--- config.mk ---
export PLATFORM = asap7
export DESIGN_NAME = ring_scheduler_flat
export DESIGN_NICKNAME = d
export VERILOG_FILES = /design/src/rtl/ring_sched_pkg.sv /design/src/rtl/ring_scheduler_if.sv /design/src/rtl/hold_timer.sv /design/src/rtl/ring_scheduler.sv /design/src/flat_wrapper.sv
export SDC_FILE = /design/constraint.sdc
export NUM_CORES = 1
export LEC_CHECK = 0
export ABC_AREA = 1
export BUFFER_PORTS_ARGS = -buffer_cell BUFx2_ASAP7_75t_R
export CORE_MARGIN = 2
export CORE_UTILIZATION = 55
export CORNER = BC
export CTS_CLUSTER_DIAMETER = 15
export DETAILED_ROUTE_END_ITERATION = 16
export GPL_TIMING_DRIVEN = 1
export HOLD_SLACK_MARGIN = 3.0
export PLACE_DENSITY = 0.73
export RECOVER_POWER = 25
export SLEW_MARGIN = 10
export SYNTH_ARGS = -nofsm -noshare
export SYNTH_HDL_FRONTEND = slang
export SYNTH_SLANG_ARGS = --single-unit
--- constraint.sdc ---
# times in ps, capacitances in fF
create_clock -name clk -period 310 [get_ports clk]
set_input_delay 31 -clock clk [delete_from_list [all_inputs] [get_ports clk]]
set_output_delay 31 -clock clk [all_outputs]
set_load 0.5 [all_outputs]
--- src/rtl/ring_sched_pkg.sv ---
// Shared types and constants for the ring scheduler: FSM state encoding,
// colour and job-type constants, and the hold-timer width helper.
package ring_sched_pkg;

    typedef enum logic [2:0] {
        S_CLEAR_INIT = 3'd0,
        S_IDLE       = 3'd1,
        S_GRANT      = 3'd2,
        S_CALC       = 3'd3,
        S_DRAW       = 3'd4,
        S_WAIT       = 3'd5,
        S_HOLD       = 3'd6
    } state_t;

    localparam logic [2:0] COLOUR_BLACK = 3'b000;
    localparam logic       JOB_VIS      = 1'b0;
    localparam logic       JOB_ERASE    = 1'b1;

    // A hold of a single cycle still needs a one-bit counter.
    function automatic int timer_width(input int cycles);
        return (cycles > 1) ? $clog2(cycles) : 1;
    endfunction

endpackage

--- src/rtl/ring_scheduler_if.sv ---
// Request/grant and datapath-control bundle between the scheduler (slave)
// and its requesters plus line plotter (master).
interface ring_scheduler_if #(
    parameter int NUM_LINES = 16
);
    localparam int LW = $clog2(NUM_LINES);

    logic          vis_req;
    logic [2:0]    vis_colour;
    logic          erase_req;
    logic          busy;
    logic          vis_gnt;
    logic          erase_gnt;
    logic          calc;
    logic          draw;
    logic [LW-1:0] line_number;
    logic [2:0]    colour_out;
    logic          ring_on_screen;
    logic          frame_done;
    logic [2:0]    state;

    modport master (
        output vis_req, vis_colour, erase_req, busy,
        input  vis_gnt, erase_gnt, calc, draw, line_number, colour_out,
               ring_on_screen, frame_done, state
    );

    modport slave (
        input  vis_req, vis_colour, erase_req, busy,
        output vis_gnt, erase_gnt, calc, draw, line_number, colour_out,
               ring_on_screen, frame_done, state
    );

endinterface

--- src/rtl/hold_timer.sv ---
// Loadable down-counter that measures how long a drawn ring stays visible;
// it parks at zero and reports expiry there.
module hold_timer #(
    parameter int W = 1
) (
    input  logic         clk,
    input  logic         reset,
    input  logic         i_load,
    input  logic [W-1:0] i_load_val,
    input  logic         i_en,
    output logic         o_expired
);

    logic [W-1:0] r_count;

    // Count register: load wins over decrement, never wraps below zero.
    always_ff @(posedge clk) begin
        if (reset) begin
            r_count <= '0;
        end else if (i_load) begin
            r_count <= i_load_val;
        end else if (i_en && (r_count != '0)) begin
            r_count <= r_count - W'(1);
        end else begin
            r_count <= r_count;
        end
    end

    assign o_expired = (r_count == '0);

endmodule

--- src/rtl/ring_scheduler.sv ---
// Arbitrates visualizer/eraser ring jobs and sequences the line calculator
// and plotter through NUM_LINES calc/draw pairs, then holds drawn rings.
module ring_scheduler
    import ring_sched_pkg::*;
#(
    parameter int NUM_LINES   = 16,
    parameter int HOLD_CYCLES = 50_000_000
) (
    input  logic             clk,
    input  logic             reset,
    ring_scheduler_if.slave  bus
);

    localparam int LW = $clog2(NUM_LINES);
    localparam int TW = timer_width(HOLD_CYCLES);
    localparam logic [LW-1:0] LAST_LINE = LW'(NUM_LINES - 1);
    localparam logic [TW-1:0] HOLD_LOAD = TW'(HOLD_CYCLES - 1);

    state_t        r_state;
    logic          r_job;
    logic          r_wait_first;
    logic [LW-1:0] r_line;
    logic [2:0]    r_colour;
    logic          r_ring_on_screen;
    logic          r_vis_gnt;
    logic          r_erase_gnt;
    logic          r_calc;
    logic          r_draw;
    logic          r_frame_done;

    logic w_wait_done;
    logic w_timer_load;
    logic w_timer_en;
    logic w_expired;

    // WAIT ignores busy on its first cycle because the plotter only raises it then.
    assign w_wait_done  = (r_state == S_WAIT) && !r_wait_first && !bus.busy;
    assign w_timer_load = w_wait_done && (r_line == LAST_LINE) && (r_job == JOB_VIS);
    assign w_timer_en   = (r_state == S_HOLD);

    hold_timer #(.W(TW)) u_hold_timer (
        .clk        (clk),
        .reset      (reset),
        .i_load     (w_timer_load),
        .i_load_val (HOLD_LOAD),
        .i_en       (w_timer_en),
        .o_expired  (w_expired)
    );

    // Scheduler FSM; every output pulse is registered on entry to its state.
    always_ff @(posedge clk) begin
        if (reset) begin
            r_state          <= S_CLEAR_INIT;
            r_job            <= JOB_ERASE;
            r_wait_first     <= 1'b0;
            r_line           <= '0;
            r_colour         <= COLOUR_BLACK;
            r_ring_on_screen <= 1'b0;
            r_vis_gnt        <= 1'b0;
            r_erase_gnt      <= 1'b0;
            r_calc           <= 1'b0;
            r_draw           <= 1'b0;
            r_frame_done     <= 1'b0;
        end else begin
            r_vis_gnt    <= 1'b0;
            r_erase_gnt  <= 1'b0;
            r_calc       <= 1'b0;
            r_draw       <= 1'b0;
            r_frame_done <= 1'b0;
            case (r_state)
                S_CLEAR_INIT: begin
                    r_job    <= JOB_ERASE;
                    r_colour <= COLOUR_BLACK;
                    r_line   <= '0;
                    r_calc   <= 1'b1;
                    r_state  <= S_CALC;
                end
                S_IDLE: begin
                    if (r_ring_on_screen && bus.erase_req) begin
                        r_job       <= JOB_ERASE;
                        r_erase_gnt <= 1'b1;
                        r_state     <= S_GRANT;
                    end else if (bus.vis_req) begin
                        r_job     <= JOB_VIS;
                        r_vis_gnt <= 1'b1;
                        r_state   <= S_GRANT;
                    end else if (bus.erase_req) begin
                        r_job       <= JOB_ERASE;
                        r_erase_gnt <= 1'b1;
                        r_state     <= S_GRANT;
                    end else begin
                        r_state <= S_IDLE;
                    end
                end
                S_GRANT: begin
                    r_colour <= (r_job == JOB_VIS) ? bus.vis_colour : COLOUR_BLACK;
                    r_line   <= '0;
                    r_calc   <= 1'b1;
                    r_state  <= S_CALC;
                end
                S_CALC: begin
                    r_draw  <= 1'b1;
                    r_state <= S_DRAW;
                end
                S_DRAW: begin
                    r_wait_first <= 1'b1;
                    r_state      <= S_WAIT;
                end
                S_WAIT: begin
                    r_wait_first <= 1'b0;
                    if (!w_wait_done) begin
                        r_state <= S_WAIT;
                    end else if (r_line != LAST_LINE) begin
                        r_line  <= r_line + LW'(1);
                        r_calc  <= 1'b1;
                        r_state <= S_CALC;
                    end else if (r_job == JOB_VIS) begin
                        r_ring_on_screen <= 1'b1;
                        r_state          <= S_HOLD;
                    end else begin
                        r_ring_on_screen <= 1'b0;
                        r_frame_done     <= 1'b1;
                        r_state          <= S_IDLE;
                    end
                end
                S_HOLD: begin
                    if (w_expired) begin
                        r_frame_done <= 1'b1;
                        r_state      <= S_IDLE;
                    end else begin
                        r_state <= S_HOLD;
                    end
                end
                default: begin
                    r_state <= S_CLEAR_INIT;
                end
            endcase
        end
    end

    assign bus.vis_gnt        = r_vis_gnt;
    assign bus.erase_gnt      = r_erase_gnt;
    assign bus.calc           = r_calc;
    assign bus.draw           = r_draw;
    assign bus.line_number    = r_line;
    assign bus.colour_out     = r_colour;
    assign bus.ring_on_screen = r_ring_on_screen;
    assign bus.frame_done     = r_frame_done;
    assign bus.state          = r_state;

endmodule
--- src/flat_wrapper.sv ---
// flat-port wrapper written by rule: the top's interface ports become plain ports
module ring_scheduler_flat import ring_sched_pkg::*;
#(
    parameter int NUM_LINES   = 16,
    parameter int HOLD_CYCLES = 50_000_000
)
  (clk, reset, bus_vis_req, bus_vis_colour, bus_erase_req, bus_busy, bus_vis_gnt, bus_erase_gnt, bus_calc, bus_draw, bus_line_number, bus_colour_out, bus_ring_on_screen, bus_frame_done, bus_state);
  ring_scheduler_if #(.NUM_LINES(NUM_LINES)) bus_i ();
  input  logic clk;
  input  logic reset;
  input wire logic [$bits(bus_i.vis_req)-1:0] bus_vis_req;
  input wire logic [$bits(bus_i.vis_colour)-1:0] bus_vis_colour;
  input wire logic [$bits(bus_i.erase_req)-1:0] bus_erase_req;
  input wire logic [$bits(bus_i.busy)-1:0] bus_busy;
  output wire logic [$bits(bus_i.vis_gnt)-1:0] bus_vis_gnt;
  output wire logic [$bits(bus_i.erase_gnt)-1:0] bus_erase_gnt;
  output wire logic [$bits(bus_i.calc)-1:0] bus_calc;
  output wire logic [$bits(bus_i.draw)-1:0] bus_draw;
  output wire logic [$bits(bus_i.line_number)-1:0] bus_line_number;
  output wire logic [$bits(bus_i.colour_out)-1:0] bus_colour_out;
  output wire logic [$bits(bus_i.ring_on_screen)-1:0] bus_ring_on_screen;
  output wire logic [$bits(bus_i.frame_done)-1:0] bus_frame_done;
  output wire logic [$bits(bus_i.state)-1:0] bus_state;
  assign bus_i.vis_req = bus_vis_req;
  assign bus_i.vis_colour = bus_vis_colour;
  assign bus_i.erase_req = bus_erase_req;
  assign bus_i.busy = bus_busy;
  assign bus_vis_gnt = bus_i.vis_gnt;
  assign bus_erase_gnt = bus_i.erase_gnt;
  assign bus_calc = bus_i.calc;
  assign bus_draw = bus_i.draw;
  assign bus_line_number = bus_i.line_number;
  assign bus_colour_out = bus_i.colour_out;
  assign bus_ring_on_screen = bus_i.ring_on_screen;
  assign bus_frame_done = bus_i.frame_done;
  assign bus_state = bus_i.state;
  ring_scheduler #(.NUM_LINES(NUM_LINES), .HOLD_CYCLES(HOLD_CYCLES)) u_core (.clk(clk), .reset(reset), .bus(bus_i));
endmodule
==> results.md <==
* CP max FO at 15
* Post-synth top area share at 0.318
* Syn Nets at 344
* PostCTS Resize Cnt at 0
* Synthesized area at 40.3 µm²
* Post-synth cell types at 30
* Largest net degree at the start of global routing at 22
* Share of layout cells above drive strength 1 at 0.226
* Register-to-register setup slack at 80 ps
* Die area at 158 µm²
* Root Buffer: BUFx2
* Dpl cell area at 42.9 µm²
* Layout area overhead at 9.25%
* Pins Over Slew Limit at 0
* Required @ worst endpoint at 343 ps
* GPL Wtd Cong at 0.567
* Flops & latches, synth at 44
* Clock skew at 4.04 ps
* Worst-skew pair later-pin latency at 41 ps
* CTS sink cnt at 44
* Syn avg cell area at 0.120 µm²
* Seq/Total Area, Yosys at 0.318
* Yosys warns at 1
* IO Count at 24
* Minimum clock period at 230 ps
* Nets at 370
* FMAX at 4.34 GHz
* Postcts setup bufs at 0
* Die height at 12.6 µm
* Fin util at 0.621
* Synth area leader: DFFHQNx1
* Commonest non-fill, non-tap cell in the layout: AOI21x1
* TritonCTS clock tree: done
* DR pass1 iterations at 2
* Outcome: completed
* Setup TNS at 0 ps
* Final Hold Vio Count at 0
* Syn Inst Count at 336
* Drt total wl at 695 µm
* RSZ-0062 raised after global routing: no
* Diodes inserted at 0
* Max Buffers Root-to-Sink at 2
* Sequential Power Share at 0.508
* DR WL/cell at 1.64 µm
* Grt total ovfl at 0
* Fillers at 377
* Worst vdd ir at 0.00286 V
* Lkg Pwr at 0.0298 µW
* Post-route ant nets at 0
* Commonest cells after routing, fill and taps aside: AOI21x1, INVx1, DFFHQNx1
* Vias per cell at 6.38
* Clock share of power at 0.322
* Worst-path clk slew at 30 ps
* Violation count after the first detailed-route iteration at 46
* Initial core utilization at 0.569
* Max_cap viols at 0
* Final setup violation count at 0
* GRT Util Overall at 0.0548
* First-pass GRT wire length at 1170 µm
* Hold crit path type: primary input to register
* Crit start category: register
* Critical path class: register to register
* Chip width at 12.6 µm
* CTS Hold Bufs at 3
* Rows at 31
* CP Data Arrival Time at 264 ps
* Htree depth at 2
* Crit path capture type: register
* Drt drc at 0
* Port Buffers at 23
* Finished layout cell area at 44.1 µm²
* Psw at 123 µW
* Crit share post-route at 0.743
* CTS buffer count at 5
* Area of the multi-input gates at 23.7 µm²
* Combinational share of power at 0.170
* Worst slew pin tran at 76.1 ps
* Switching share of power at 0.274
* Internal power at 326 µW
* Register area at 12.8 µm²
* Vias in the first global route at 2,528
* Post-DP HPWL at 554 µm
* Core ar. at 71.0 µm²
* Max_slew headroom at 0.762
* Synth top area cells: DFFHQNx1, AOI21x1, NAND2x1
* Total number of vias at 2,711
* Power density cells at 10,200 nW/µm²
## kinds of logic after synthesis
family	after synthesis	synth area share
AOI/OAI and AO/OA	91	0.247
buffers and inverters	66	0.0943
DFF	44	0.318
xor gates and xnor gates	6	0.0239
and+or+nand+nor	129	0.317
## routing by layer
metal | global-route usage | routed length, µm | vias to the layer above
M1 | - | - | 1131
M2 | 0.117 | 276 | 1473
M3 | 0.112 | 353 | 89
M4 | 0.0206 | 47 | 18
M5 | 0.0158 | 18 | 0
M6 | 0 | 0 | 0
M7 | 0 | 0 | -
## sequential cells by signal, indices dropped and copies added (netlist names), 3 cells and up
register / count
u_core.u_hold_timer.r_count: 26
u_core.bus.line_number: 4
u_core.bus.state: 3
u_core.bus.colour_out: 3
## worst max-delay path, cell delays in order, from the launching register on
cell      delay [ps]
DFFHQNx1          57
INVx2             12
AND3x1            25
NAND3x2           23
NOR2x2            37
NOR2x2            18
INVx2             17
AO21x1            20
NOR2x1             7
## through the flow
step | setup slack, ps | cells | hold slack, ps | power [µW]
final | 79.5 | 425 | 9.27 | 450
after global routing | 69.3 | 425 | 7.30 | 462
after CTS | 87.9 | 425 | 8.45 | 451
after detailed placement | 84.2 | 414 | 36.6 | 313
after global placement | 87.7 | 414 | 36.2 | 313
after floorplan | 112 | 336 | 35.3 | 300
## final cells by class
type / instances / area share
multi-input cells: 226 / 0.538
inverters: 56 / 0.0572
well taps: 62 / 0.0410
flip-flops and latches: 44 / 0.291
clock buffers: 8 / 0.0215
repair buffers: 29 / 0.0516
## power groups by stage
stage                     sequential [µW]  combinational, µW  clock (µW)
final                                 229               76.6         145
after detailed placement              237               76.0           0
after global routing                  229               80.7         152
after CTS                             229               77.1         145
after global placement                237               75.9           0
after floorplan                       236               63.8           0
## synthesized netlist by cell type (all sizes together)
cell     n
NOR3     5
AO32     3
INV     56
OR5      1
OR2      3
AND4     2
OA211    1
OR4      1
NAND2   47
XOR2     6
AND2    12
AO21    20
BUF     10
AND3    19
OAI21    6
DFFHQN  44
AO221    1
AO22     1
OA21     7
NOR2    34
AOI21   52
NAND3    5
## worst paths after layout
kind,cells after the start,from,to
max,8,u_core.bus.state[2]$_SDFF_PP0_,u_core.u_hold_timer.r_count[24]$_SDFFE_PP0P_
min,3,bus_erase_req,u_core.bus.erase_gnt$_SDFF_PP0_
max reg2reg,8,u_core.bus.state[2]$_SDFF_PP0_,u_core.u_hold_timer.r_count[24]$_SDFFE_PP0P_
min reg2reg,1,u_core.bus.line_number[3]$_SDFFE_PP0P_,u_core.bus.line_number[3]$_SDFFE_PP0P_
Note: power is estimated with default switching activity, not from simulation.
